**src/rtl/seq_event_counter_pkg.sv**
```systemverilog
// Shared constants and the seven-segment lookup for seq_event_counter.
// Segment patterns are active-low, ordered {g,f,e,d,c,b,a}.
package seq_event_counter_pkg;

    localparam int BCD_W = 4;
    localparam int SEG_W = 7;

    localparam logic [SEG_W-1:0] SEG_0 = 7'b1000000;
    localparam logic [SEG_W-1:0] SEG_1 = 7'b1111001;
    localparam logic [SEG_W-1:0] SEG_2 = 7'b0100100;
    localparam logic [SEG_W-1:0] SEG_3 = 7'b0110000;
    localparam logic [SEG_W-1:0] SEG_4 = 7'b0011001;
    localparam logic [SEG_W-1:0] SEG_5 = 7'b0010010;
    localparam logic [SEG_W-1:0] SEG_6 = 7'b0000010;
    localparam logic [SEG_W-1:0] SEG_7 = 7'b1111000;
    localparam logic [SEG_W-1:0] SEG_8 = 7'b0000000;
    localparam logic [SEG_W-1:0] SEG_9 = 7'b0010000;
    localparam logic [SEG_W-1:0] SEG_OFF = 7'b1111111;

    function automatic logic [SEG_W-1:0] seg_decode(input logic [BCD_W-1:0] d);
        logic [SEG_W-1:0] seg;
        case (d)
            4'd0:    seg = SEG_0;
            4'd1:    seg = SEG_1;
            4'd2:    seg = SEG_2;
            4'd3:    seg = SEG_3;
            4'd4:    seg = SEG_4;
            4'd5:    seg = SEG_5;
            4'd6:    seg = SEG_6;
            4'd7:    seg = SEG_7;
            4'd8:    seg = SEG_8;
            4'd9:    seg = SEG_9;
            default: seg = SEG_OFF;
        endcase
        return seg;
    endfunction

endpackage

```
**src/rtl/seq_event_counter_bcd_digit.sv**
```systemverilog
// One BCD digit of the event counter: increments on carry_in when loaded,
// exposes a combinational carry_out for the ripple chain.
module bcd_digit
    import seq_event_counter_pkg::*;
(
    input  logic             CLK,
    input  logic             RST,
    input  logic             clr,
    input  logic             ld,
    input  logic             carry_in,
    output logic [BCD_W-1:0] q,
    output logic             carry_out
);

    assign carry_out = carry_in & (q == 4'd9);

    always_ff @(posedge CLK or negedge RST) begin
        if (!RST) begin
            q <= '0;
        end else if (clr) begin
            q <= '0;
        end else if (ld && carry_in) begin
            q <= carry_out ? '0 : q + 4'd1;
        end
    end

endmodule

```
**src/rtl/seq_event_counter.sv**
```systemverilog
// Counts rising edges of the run-detector acceptance S in a DIGITS-wide BCD
// counter with sticky overflow. Define SEVEN_SEG_EN to add the HEX outputs.
module seq_event_counter
    import seq_event_counter_pkg::*;
#(
    parameter int DIGITS = 2,
    parameter int SAT    = 0
) (
    input  logic                    CLK,
    input  logic                    RST,
    input  logic                    S,
    input  logic                    EN,
    input  logic                    CLR,
    output logic [BCD_W*DIGITS-1:0] COUNT,
    output logic                    EVT,
    output logic                    OVF
`ifdef SEVEN_SEG_EN
    ,
    output logic [SEG_W*DIGITS-1:0] HEX
`endif
);

    if (DIGITS < 1 || DIGITS > 4) begin : g_bad_digits
        $error("seq_event_counter: DIGITS must be 1..4");
    end

    logic              s_d;
    logic              rise;
    logic              inc;
    logic              hold;
    logic              ld;
    logic [DIGITS:0]   carry;

    assign rise     = S & ~s_d;
    assign inc      = EN & rise & ~CLR;
    assign carry[0] = inc;
    // Saturating overflow freezes every digit at 9 instead of letting them wrap.
    assign hold     = (SAT != 0) & carry[DIGITS];
    assign ld       = ~CLR & ~hold;

    for (genvar i = 0; i < DIGITS; i++) begin : g_digit
        bcd_digit u_digit (
            .CLK       (CLK),
            .RST       (RST),
            .clr       (CLR),
            .ld        (ld),
            .carry_in  (carry[i]),
            .q         (COUNT[BCD_W*i +: BCD_W]),
            .carry_out (carry[i+1])
        );
    end

    always_ff @(posedge CLK or negedge RST) begin
        if (!RST) begin
            s_d <= 1'b0;
            EVT <= 1'b0;
            OVF <= 1'b0;
        end else begin
            s_d <= S;
            if (CLR) begin
                EVT <= 1'b0;
                OVF <= 1'b0;
            end else begin
                EVT <= inc;
                if (carry[DIGITS])
                    OVF <= 1'b1;
            end
        end
    end

`ifdef SEVEN_SEG_EN
    for (genvar i = 0; i < DIGITS; i++) begin : g_seg
        assign HEX[SEG_W*i +: SEG_W] = seg_decode(COUNT[BCD_W*i +: BCD_W]);
    end
`endif

endmodule

```
**config.mk**
```make
export PLATFORM = asap7
export DESIGN_NAME = seq_event_counter
export DESIGN_NICKNAME = d
export VERILOG_FILES = /design/src/rtl/seq_event_counter_pkg.sv /design/src/rtl/seq_event_counter_bcd_digit.sv /design/src/rtl/seq_event_counter.sv
export SDC_FILE = /design/constraint.sdc
export NUM_CORES = 1
export LEC_CHECK = 0
export BUFFER_PORTS_ARGS = -buffer_cell BUFx2_ASAP7_75t_R
export CAP_MARGIN = 15
export CORE_UTILIZATION = 56
export CORNER = WC
export CTS_BUF_LIST = BUFx8_ASAP7_75t_R
export DETAILED_ROUTE_END_ITERATION = 7
export HOLD_SLACK_MARGIN = 8.0
export PLACE_DENSITY = 0.86
export SLEW_MARGIN = 20
export SYNTH_ARGS = -nofsm -noshare
export SYNTH_HDL_FRONTEND = slang
export SYNTH_SLANG_ARGS = --single-unit
```
**constraint.sdc**
```tcl
# times in ps, capacitances in fF
create_clock -name CLK -period 350 [get_ports CLK]
set_input_delay 70 -clock CLK [delete_from_list [all_inputs] [get_ports CLK]]
set_output_delay 70 -clock CLK [all_outputs]
set_load 3 [all_outputs]
```
# ---- Word-level counts from Yosys, hierarchy flattened
# Cells that the tools add are included.
dict set report op_classes {
  mux 9
  n_eq_ne 2
  n_bitwise 7
  add_sub_neg 2
  n_reduce_logical 5
}
# op n
set op_table {}
lappend op_table {{$mux W4} 6}
lappend op_table {{$add A4 B1 Y4 const B} 2}
lappend op_table {{$eq A4 B4 Y1 const B} 2}
lappend op_table {{$reduce_bool A2 Y1} 3}
lappend op_table {{$and A1 B1 Y1} 5}
lappend op_table {{$mux W1} 3}
lappend op_table {{$logic_and A1 B1 Y1} 2}
lappend op_table {{$not A1 Y1} 2}
dict set report word_totals {
  wordCells 30
  output_inout_bits 10
  regBits 11
  input_bits 5
}

# ---- Depth between registers and ports, before layout
# Gate-level depths: netlist (run 1).
dict set report logic_depth {
  ltp_word 9
  depth_mapped 6
  mapped_depth_nobuf 4
}

# ---- By module
# Synthesis (run 1) repeated with hierarchy kept, for this count alone.
dict set report hier_totals {
  cells_unflattened 73
  hier_area_um2 9.842
}
# module cells_per_inst n_inst area_per_inst_um2 seq_area_each_um2
set by_module_without_submodules {}
lappend by_module_without_submodules {bcd_digit 32 2 4.126 1.516}
lappend by_module_without_submodules {seq_event_counter 9 1 1.589 1.137}

# ---- Worst setup path before layout (run 1)
# OpenSTA, ideal clock, no wires.
dict set report synth_path {
  kind {register to register}
  start {reg g_digit[0].u_digit.q[0]}
  end {reg g_digit[0].u_digit.q[1]}
  n_path_buf 1
  setup_slack_ps -1.6
  path_stages_with_launch 6
  synth_period_minus_slack_ps 351.6
  setup_ps 32.4
  t_arrival_ps 319.2
  required_time_ps 317.6
  path_cell_list {DFFASRHQNx1 -> INVx2 -> AND5x2 -> XNOR2x1 -> OA211x2 -> BUFx6f}
}
dict set report synth_between {
  elab_chain_cells 5
  word_cells_on_any_way 6
  cone_classes {1 x add/sub; 1 x eq/ne; 3 x mux; 1 x bitwise}
}
# element line_no
set synth_lines {}
lappend synth_lines {{start: declaration} seq_event_counter_bcd_digit.sv:11} ;# output logic [BCD_W-1:0] q,
lappend synth_lines {{start signal: assignment} seq_event_counter_bcd_digit.sv:23} ;# q <= carry_out ? '0 : q + 4'd1;
lappend synth_lines {{branches (longest 2 deep; another with $add A4 B1 Y4)} --}
lappend synth_lines {{$mux W4 *} seq_event_counter_bcd_digit.sv:23}
lappend synth_lines {{$mux W4 *} seq_event_counter_bcd_digit.sv:22} ;# end else if (ld && carry_in) begin
lappend synth_lines {{$mux W4 *} seq_event_counter_bcd_digit.sv:20} ;# end else if (clr) begin
# Every way passes the cells marked *. The select of a mux whose other input is x is not followed.
# A chain may end at the register's enable or synchronous reset.

# ---- Worst setup path in the final report (run 1)
dict set report layout_path {
  start {reg g_digit[0].u_digit.q[0]}
  end {reg g_digit[1].u_digit.q[2]}
}
dict set report layout_between {
  elab_chain_cells 6
  word_cells_on_any_way 8
  cone_classes {1 x eq/ne; 3 x mux; 2 x bitwise; 2 x reduce/logical}
}
# element line_no
set layout_lines {}
lappend layout_lines {{$eq A4 B4 Y1 *} seq_event_counter_bcd_digit.sv:15} ;# assign carry_out = carry_in & (q == 4'd9);
lappend layout_lines {{$and A1 B1 Y1 *} seq_event_counter_bcd_digit.sv:15}
lappend layout_lines {{$and A1 B1 Y1} seq_event_counter_bcd_digit.sv:15}
lappend layout_lines {{$mux W4} seq_event_counter_bcd_digit.sv:23}
lappend layout_lines {{$mux W4} seq_event_counter_bcd_digit.sv:22}
lappend layout_lines {{$mux W4} seq_event_counter_bcd_digit.sv:20}
lappend layout_lines {{end signal: assignment} seq_event_counter_bcd_digit.sv:23}
lappend layout_lines {{end: declaration} seq_event_counter_bcd_digit.sv:11}
# Mark *: on every way between the ends. The rest lies on a longest branch, timed or not. The select of a mux whose other input is x is not followed.

==> results of run 1 <==
[power groups by stage]
stage / Clock (mW) / Combinational [mW] / Sequential [mW]
2_1_floorplan: 0 / 0.00638 / 0.0195
3_3_place_gp: 0 / 0.00844 / 0.0196
3_5_place_dp: 0 / 0.00851 / 0.0196
4_1_cts: 0.0333 / 0.00858 / 0.0193
5_1_grt: 0.0342 / 0.00907 / 0.0193
6_report: 0.0332 / 0.00859 / 0.0193
[synthesized netlist by cell type]
library cell,n,area share
TIEHIx1,1,0.0045
AND4x1,3,0.031
NAND2x1,3,0.027
BUFx12f,1,0.027
AO21x1,5,0.045
BUFx2,1,0.0075
OA21x2,4,0.042
AND5x2,1,0.030
INVx2,3,0.018
AND5x1,1,0.012
AND3x1,4,0.036
OA211x2,3,0.036
OA33x2,1,0.015
BUFx6f,1,0.015
OR3x1,3,0.027
AO21x2,1,0.010
XNOR2x1,1,0.018
OR4x1,4,0.042
AOI21x1,1,0.012
INVx8,1,0.015
DFFASRHQNx1,11,0.43
INVx1,9,0.040
XOR2x2,1,0.016
NOR2x1,5,0.045
[critical path: stages, from the launching register on]
cell	delay (ps)
DFFASRHQNx1	109
INVx2	26
AND5x2	74
AND5x1	67
AO21x2	27
[sequential cells by signal, summed over array words and instances (netlist names)]
signal,count
OVF,1
s_d,1
EVT,1
g_digit.u_digit.q,8
[kinds of logic (layout without fill, tap and decap cells)]
kind of cell / after synthesis / count (layout) / synth area share
other cells: 1 / 11 / 0.00449
simple gates: 24 / 24 / 0.250
compound gates: 15 / 15 / 0.160
buf+inv: 16 / 38 / 0.123
xor+xnor: 2 / 2 / 0.0344
flops: 11 / 11 / 0.428
[final timing paths]
path,end,startpoint
max reg2reg,g_digit[1].u_digit.q[2],g_digit[0].u_digit.q[0]
min,EVT,RST
min in group CLK,s_d,S
max,g_digit[1].u_digit.q[2],g_digit[0].u_digit.q[0]
max in group asynchronous,s_d,RST
min reg2reg,OVF,OVF
[final cells by class]
class / instances / area [µm²] / area share
Multi-Input combinational cell: 41 / 4.33 / 0.342
Sequential cell: 11 / 4.17 / 0.329
Timing Repair Buffer: 21 / 1.53 / 0.121
Tap cell: 30 / 0.875 / 0.0690
Inverter: 13 / 0.714 / 0.0564
Clock buffer: 3 / 0.525 / 0.0414
Tie cell: 11 / 0.481 / 0.0380
Clock inverter: 1 / 0.0437 / 0.00345
[per-stage QoR]
| step | instances | utilization | power, mW | setup WS (ps) | hold slack [ps] |
|---|---|---|---|---|---|
| 3_5_place_dp | 126 | 0.724 | 0.0281 | 16.0 | 79.8 |
| 5_1_grt | 131 | 0.762 | 0.0625 | 11.5 | 14.5 |
| 2_1_floorplan | 79 | - | 0.0259 | 3.75 | 41.8 |
| 4_1_cts | 131 | 0.762 | 0.0611 | 19.1 | 14.4 |
| 6_report | 131 | 0.762 | 0.0610 | 16.3 | 13.5 |
| 3_3_place_gp | 126 | 0.724 | 0.0280 | 20.3 | 79.3 |
[routing by layer]
metal,vias up,global-route usage
M1,289,-
M2,398,0.127
M3,49,0.136
M4,13,0.0281
M5,0,0.0264
M6,0,0
M7,-,0
==> summary.md, run 1 <==
| Metric | Value |
|---|---|
| Via Count | 749 |
| Fin crit share | 0.953 |
| P&R area growth vs syn | 30.1% |
| Area of the core | 16.6 µm² |
| WL/cell | 1.40 µm |
| R2R cell count | 4 |
| Final setup TNS | 0 ps |
| ANT cells | 0 |
| Reg-to-reg slack, setup | 16 ps |
| Worst Setup End Kind | flop |
| Total of max-cap violations | 0 |
| Critical path class | reg -> reg |
| Min-delay worst type | in -> async |
| CP required | 380 ps |
| Fin. max-slew vios | 0 |
| Worst Tran Pin Value | 94.7 ps |
| Post-DP Area | 12.0 µm² |
| Max VDD drop | 2110 µV |
| Final instance area | 12.7 µm² |
| Crit Path Max Fanout | 8 |
| Min Tclk post-route | 334 ps |
| WL M3 | 98 µm |
| Rows | 15 |
| Combinational cell fraction of total power | 0.141 |
| Hpwl dp | 149 µm |
| Vias in the first global route | 739 |
| Sink Count | 11 |
| # IOs | 15 |
| Chip Width | 6.17 µm |
| Number of iterations in the first detailed-routing pass | 3 |
| Share of cells above drive strength 1 | 0.386 |
| Clock buffer count from CTS | 3 |
| Level count of the clock H-tree | 1 |
| Pint | 44.9 µW |
| Pwr Density | 4820 nW/µm² |
| Register area share after synthesis | 0.428 |
| RSZ-0062 raised after global routing | no |
| Status | finished, final reports clean |
| Congestion Overflow GR | 0 |
| Final-report setup violation count | 0 |
| DR WL M4 | 21 µm |
| Final WL | 184 µm |
| Power share of the sequential group | 0.316 |
| Die height | 6.17 µm |
| Top Layer Used | M5 |
| Synth Register Bits | 11 |
| Syn Area/Cell | 0.141 µm² |
| Clk_skew | 1.48 ps |
| Fmax | 3.00 GHz |
| Post-CTS Resized | 0 |
| Synth cell types | 24 |
| CTS root buffer | BUFx8 |
| IO Port Bufs | 14 |
| Nets | 107 |
| Leakage | 142 nW |
| Clock slew at reported path FFs | 17 ps |
| Cells after synthesis | 69 |
| Worst endpoint data arrival time | 364 ps |
| Sw Pwr | 15.9 µW |
| Global-route wire length before repair | 297 µm |
| Post-CTS Hold Fix Bufs | 0 |
| Final Hold Viols | 0 |
| Skew-Pair Late Insertion Delay | 60 ps |
| Clock power frac | 0.543 |
| Routability congestion estimate | 0.492 |
| Switch share | 0.261 |
| Max-slew headroom | 0.704 |
| Die Area | 38.1 µm² |
| Initial Utilization | 0.586 |
| Largest net degree at the start of global routing | 12 |
| Leading cell type in the layout, fill and taps excluded | BUFx2 |
| DRC viols | 0 |
| Vias per cell | 5.72 |
| CTS tree | done |
| M2 WL | 56 µm |
| GR Util All Layers | 0.0650 |
| Yosys warning count | 1 |
| Crit start category | flop |
| Mapped cell area | 9.74 µm² |
| ANT nets after route | 0 |
| DR iter-0 viols | 9 |
| Deepest clock path buffer count | 2 |
| Fillers | 89 |
| Postcts setup bufs | 1 |
| Commonest non-fill, non-tap cells in the layout | BUFx2, DFFASRHQNx1, TIEHIx1, INVx1 |
No activity file was read; power rests on OpenSTA's default activity.
==> run 2: changes to the inputs <==
- CORE_ASPECT_RATIO: unset -> 1.4
- CORE_UTILIZATION: 56 -> 24
- PLACE_DENSITY: 0.86 -> 0.47
==> summary.md, run 2 (synthesis results as in run 1) <==
| Metric | Value |
|---|---|
| Final setup TNS | 0 ps (unchanged) |
| Largest register by flop count | g_digit.u_digit.q (unchanged) |
| CP required | 381 ps (was 380 ps) |
| Share of cells above drive strength 1 | 0.386 (unchanged) |
| WL/cell | 1.32 µm (was 1.40 µm) |
| Final-report setup violation count | 0 (unchanged) |
| Clock slew at reported path FFs | 17 ps (about the same) |
| Die Area | 70.4 µm² (was 38.1 µm²) |
| Final Core Density | 0.343 (was 0.762) |
| Sink Count | 11 (unchanged) |
| CP top delay family | simple AND/OR/NAND/NOR gates (unchanged) |
| Crit Path Max Fanout | 8 (unchanged) |
| DR WL M4 | 16 µm (was 21 µm) |
| Leakage | 142 nW (about the same) |
| WL M3 | 105 µm (was 98 µm) |
| Hpwl dp | 165 µm (was 149 µm) |
| Worst R2R Start | g_digit[0].u_digit.q[0] (unchanged) |
| Nets | 107 (unchanged) |
| Critical path class | reg -> reg (unchanged) |
| ANT cells | 0 (unchanged) |
| Initial Utilization | 0.250 (was 0.586) |
| Congestion Overflow GR | 0 (unchanged) |
| Top Layer Used | M5 (unchanged) |
| Worst Setup End Kind | flop (unchanged) |
| # IOs | 15 (unchanged) |
| Worst Tran Pin Value | 90.8 ps (was 94.7 ps) |
| Status | finished, final reports clean (unchanged) |
| Pwr Density | 4620 nW/µm² (was 4820 nW/µm²) |
| Vias in the first global route | 728 (was 739) |
| Reg-to-reg slack, setup | 15 ps (was 16 ps) |
| Finished Layout Cells | 155 (was 131) |
| DRC viols | 0 (unchanged) |
| Area of the core | 39.0 µm² (was 16.6 µm²) |
| DR iter-0 viols | 20 (was 9) |
| Clock buffer count from CTS | 3 (unchanged) |
| CTS tree | done (unchanged) |
| Max reg flops | 8 (unchanged) |
| Hold slack | 13.8 ps (was 13.5 ps) |
| Min Tclk post-route | 335 ps (was 334 ps) |
| Max-slew headroom | 0.716 (was 0.704) |
| M2 WL | 72 µm (was 56 µm) |
| Critical path's slowest cell | DFFASRHQNx1 (unchanged) |
| Worst path bufs/invs | 1 (unchanged) |
| CTS root buffer | BUFx8 (unchanged) |
| Post-CTS Resized | 0 (unchanged) |
| Fmax | 2.99 GHz (was 3.00 GHz) |
| GR Util All Layers | 0.0386 (was 0.0650) |
| Deepest clock path buffer count | 2 (unchanged) |
| Routability congestion estimate | 0.496 (was 0.492) |
| Skew-Pair Late Insertion Delay | 60 ps (about the same) |
| ANT nets after route | 0 (unchanged) |
| P&R area growth vs syn | 37.3% (was 30.1%) |
| IO Port Bufs | 14 (unchanged) |
| Crit-path cells | INVx2 > AND5x2 > AND5x1 > AO21x2 (unchanged) |
| Final Hold Viols | 0 (unchanged) |
| Global-route wire length before repair | 330 µm (was 297 µm) |
| Max VDD drop | 2210 µV (was 2110 µV) |
| Chip Width | 7.38 µm (was 6.17 µm) |
| Commonest non-fill, non-tap cells in the layout | BUFx2, DFFASRHQNx1, TIEHIx1, INVx1 (unchanged) |
| RSZ-0062 raised after global routing | no (unchanged) |
| Via Count | 751 (was 749) |
| Largest net degree at the start of global routing | 12 (unchanged) |
| Post-CTS Hold Fix Bufs | 0 (unchanged) |
| Number of iterations in the first detailed-routing pass | 3 (unchanged) |
| Critical path origin | g_digit[0].u_digit.q[0] (unchanged) |
| Total of max-cap violations | 0 (unchanged) |
| Worst endpoint data arrival time | 365 ps (was 364 ps) |
| Final WL | 204 µm (was 184 µm) |
| Placed cells | 151 (was 126) |
| Postcts setup bufs | 0 (was 1) |
| Clk_skew | 1.53 ps (was 1.48 ps) |
| Pwr Total | 61.8 µW (was 61.0 µW) |
| Leading cell type in the layout, fill and taps excluded | BUFx2 (unchanged) |
| Min-delay worst type | in -> async (unchanged) |
| Fin. max-slew vios | 0 (unchanged) |
| Fin crit share | 0.956 (was 0.953) |
| Level count of the clock H-tree | 1 (unchanged) |
| Vias per cell | 4.85 (was 5.72) |
| Crit start category | flop (unchanged) |
| CP peak stage delay | 111 ps (was 109 ps) |
| Rows | 27 (was 15) |
| Die height | 9.54 µm (was 6.17 µm) |
run 2: cell counts in the layout (fill, tap and decap cells not counted):
Identical to the previous run, type by type.
run 2: cell type report:
| cell class | instances | area, µm² |
|---|---|---|
| Tap cell | 54 | 1.57 |
| Multi-Input combinational cell | 41 | 4.33 |
| Fill cell | 215 | 25.6 |
| Timing Repair Buffer | 21 | 1.53 |
| Inverter | 13 | 0.714 |
| Sequential cell | 11 | 4.17 |
| Clock buffer | 3 | 0.525 |
| Tie cell | 11 | 0.481 |
| Clock inverter | 1 | 0.0437 |
run 2: worst paths after layout:
kind                       cells past startpoint                      end
max                                            4  g_digit[1].u_digit.q[2]
min                                            1  g_digit[1].u_digit.q[3]
max reg2reg                                    4  g_digit[1].u_digit.q[2]
min reg2reg                                    2                      OVF
max in group asynchronous                      1                      OVF
min in group CLK                               1                      s_d
run 2: where the power goes:
part           internal (mW)  switching, mW
clock network         0.0231         0.0105
logic                0.00361        0.00502
registers             0.0183        0.00102
total                 0.0450         0.0166
run 2: layer usage:
layer | up-vias | track usage
M4 | 14 | 0.0167
M7 | - | 0
M5 | 0 | 0.0150
M1 | 289 | -
M2 | 405 | 0.0743
M3 | 43 | 0.0813
M6 | 0 | 0
run 2: through the flow:
step	cell area [µm²]	setup WS [ps]
global placement	12.8	20.0
finish	13.4	15.4
global route	13.4	7.50
detailed placement	12.8	17.9
floorplan	10.2	3.75
CTS	13.4	16.9
==> run 3: changes to the inputs <==
- PLACE_DENSITY: 0.47 -> 0.48
- clock period: 350 -> 290 ps (I/O delays scaled with it)
==> summary.md, run 3 (synthesis results as in run 1) <==
| Metric | Value |
|---|---|
| Status | finished with violations (was finished, final reports clean) |
| Failing checks | setup timing |
| Sequential cell area | 4.17 µm² (unchanged) |
| Min-delay worst type | in -> async (unchanged) |
| Commonest non-fill, non-tap cells in the layout | BUFx2, DFFASRHQNx1, TIEHIx1, INVx1, BUFx3 (was BUFx2, DFFASRHQNx1, TIEHIx1, INVx1) |
| Number of iterations in the first detailed-routing pass | 3 (unchanged) |
| Routability congestion estimate | 0.521 (was 0.496) |
| Fmax | 3.16 GHz (was 2.99 GHz) |
| Clock slew at reported path FFs | 18 ps (was 17 ps) |
| Combinational cell fraction of total power | 0.176 (was 0.142) |
| # IOs | 15 (unchanged) |
| Clock power frac | 0.533 (was 0.545) |
| R2R cell count | 4 (unchanged) |
| Largest register by flop count | g_digit.u_digit.q (unchanged) |
| Worst R2R Start | g_digit[0].u_digit.q[0] (unchanged) |
| Area of the multi-input gates | 4.33 µm² (unchanged) |
| Max reg flops | 8 (unchanged) |
| CTS root buffer | BUFx8 (unchanged) |
| Total of max-cap violations | 0 (unchanged) |
| End of the worst register-to-register path | g_digit[1].u_digit.q[2] (unchanged) |
| DRC viols | 0 (unchanged) |
| CP top delay family | simple AND/OR/NAND/NOR gates (unchanged) |
| Via Count | 823 (was 751) |
| CTS tree | done (unchanged) |
| Clk_skew | 1.88 ps (was 1.53 ps) |
| Worst path bufs/invs | 1 (unchanged) |
| WL/cell | 1.32 µm (about the same) |
| Min Tclk post-route | 316 ps (was 335 ps) |
| Final WL | 229 µm (was 204 µm) |
| Leading cell type in the layout, fill and taps excluded | BUFx2 (unchanged) |
| Fin. max-slew vios | 0 (unchanged) |
| Power share of the sequential group | 0.291 (was 0.313) |
| Congestion Overflow GR | 0 (unchanged) |
| ANT cells | 0 (unchanged) |
| Worst Setup End Kind | flop (unchanged) |
| Deepest clock path buffer count | 2 (unchanged) |
| Skew-Pair Late Insertion Delay | 61 ps (was 60 ps) |
| Worst endpoint data arrival time | 348 ps (was 365 ps) |
| DR iter-0 viols | 28 (was 20) |
| Max-slew headroom | 0.752 (was 0.716) |
| ANT nets after route | 0 (unchanged) |
| Crit-path cells | INVx2 > AND5x2 > AND5x1 > AO21x2 (unchanged) |
| Final WS setup | -26.2 ps (was 15.4 ps) |
| Max VDD drop | 2090 µV (was 2210 µV) |
| Placed cells | 163 (was 151) |
| Critical path's slowest cell | DFFASRHQNx1 (unchanged) |
| Finished Layout Cells | 174 (was 155) |
| Worst Tran Pin Value | 79.3 ps (was 90.8 ps) |
| Largest net degree at the start of global routing | 12 (unchanged) |
| Clock buffer count from CTS | 3 (unchanged) |
| Chip Width | 7.38 µm (unchanged) |
| Vias in the first global route | 809 (was 728) |
| Final-report setup violation count | 12 (was 0) |
| Final Hold Viols | 0 (unchanged) |
| Reg-to-reg slack, setup | -26 ps (was 15 ps) |
| Rows | 27 (unchanged) |
| Share of cells above drive strength 1 | 0.500 (was 0.386) |
| Fin crit share | 1.09 (was 0.956) |
| Fillers | 214 (was 215) |
| Level count of the clock H-tree | 1 (unchanged) |
| Initial Utilization | 0.250 (unchanged) |
| Die Area | 70.4 µm² (unchanged) |
| Pint | 56.3 µW (was 45.0 µW) |
| Global-route wire length before repair | 361 µm (was 330 µm) |
| Area of the core | 39.0 µm² (unchanged) |
| Hpwl dp | 175 µm (was 165 µm) |
| IO Port Bufs | 14 (unchanged) |
| Switch share | 0.277 (was 0.269) |
| Pwr Total | 78.2 µW (was 61.8 µW) |
| Sw Pwr | 21.6 µW (was 16.6 µW) |
| Crit start category | flop (unchanged) |
| Critical path class | reg -> reg (unchanged) |
| P&R area growth vs syn | 56.7% (was 37.3%) |
| Sink Count | 11 (unchanged) |
| RSZ-0062 raised after global routing | yes (was no) |
| Crit Path Max Fanout | 8 (unchanged) |
| Nets | 126 (was 107) |
| CP required | 322 ps (was 381 ps) |
| CP peak stage delay | 98 ps (was 111 ps) |
| Final setup TNS | -173 ps (was 0 ps) |
| GR Util All Layers | 0.0430 (was 0.0386) |
| Vias per cell | 4.73 (was 4.85) |
| Die height | 9.54 µm (unchanged) |
| Leakage | 200 nW (was 142 nW) |
| Pwr Density | 5120 nW/µm² (was 4620 nW/µm²) |
run 3: changes by cell type in the layout (fill, tap and decap cells not counted):
cell and change:
INVx1 -2, BUFx6f +5, INVx2 +2, BUFx2 +6, BUFx3 +8
run 3: timing repair:
action | 4_1_cts | 5_1_grt
gates resized for setup | 15 | 3
hold endpoints to repair | 11 | 0
endpoints found under the setup margin | 14 | 14
hold buffers | 1 | 0
pin swaps | 6 | 1
setup buffers | 5 | 1
run 3: metal layers:
metal | GRT usage | routed length [µm] | vias to the layer above
M4 | 0.0161 | 18 | 11
M7 | 0 | 0 | -
M2 | 0.0853 | 83 | 445
M6 | 0 | 0 | 0
M5 | 0.0198 | 10 | 0
M3 | 0.0879 | 116 | 41
M1 | - | - | 326
run 3: power by group through the flow:
stage | registers [mW] | logic [mW] | clock network (mW)
after floorplan | 0.0235 | 0.00768 | 0
after global placement | 0.0232 | 0.0133 | 0
after detailed placement | 0.0232 | 0.0134 | 0
after CTS | 0.0228 | 0.0138 | 0.0423
after global routing | 0.0228 | 0.0144 | 0.0436
final | 0.0227 | 0.0138 | 0.0417
run 3: how the worst max path moves through the flow:
stage	end	depth (start not counted)	start	slack, ps
2_1_floorplan	g_digit[0].u_digit.q[1]	5	g_digit[0].u_digit.q[0]	-55
3_3_place_gp	g_digit[1].u_digit.q[2]	4	g_digit[0].u_digit.q[0]	-27
3_5_place_dp	g_digit[1].u_digit.q[2]	4	g_digit[0].u_digit.q[0]	-29
4_1_cts	g_digit[1].u_digit.q[2]	4	g_digit[0].u_digit.q[0]	-27
5_1_grt	g_digit[1].u_digit.q[2]	4	g_digit[0].u_digit.q[0]	-34
6_report	g_digit[1].u_digit.q[2]	4	g_digit[0].u_digit.q[0]	-26
run 3: per-stage QoR:
step / area (µm²) / hold slack [ps] / setup slack (ps) / util
after floorplan: 10.2 / 29.8 / -55.4 / -
after global placement: 13.8 / 69.9 / -27.2 / 0.354
after detailed placement: 13.8 / 71.2 / -29.1 / 0.354
after CTS: 15.1 / 24.6 / -27.3 / 0.388
after global routing: 15.3 / 24.2 / -33.8 / 0.392
final: 15.3 / 23.2 / -26.2 / 0.392
run 3: layout make-up:
class / instances / area share
Clock inverter: 1 / 0.00287
Tie cell: 11 / 0.0315
Sequential cell: 11 / 0.273
Multi-Input combinational cell: 41 / 0.284
Timing Repair Buffer: 40 / 0.223
Clock buffer: 3 / 0.0344
Inverter: 13 / 0.0487
Tap cell: 54 / 0.103
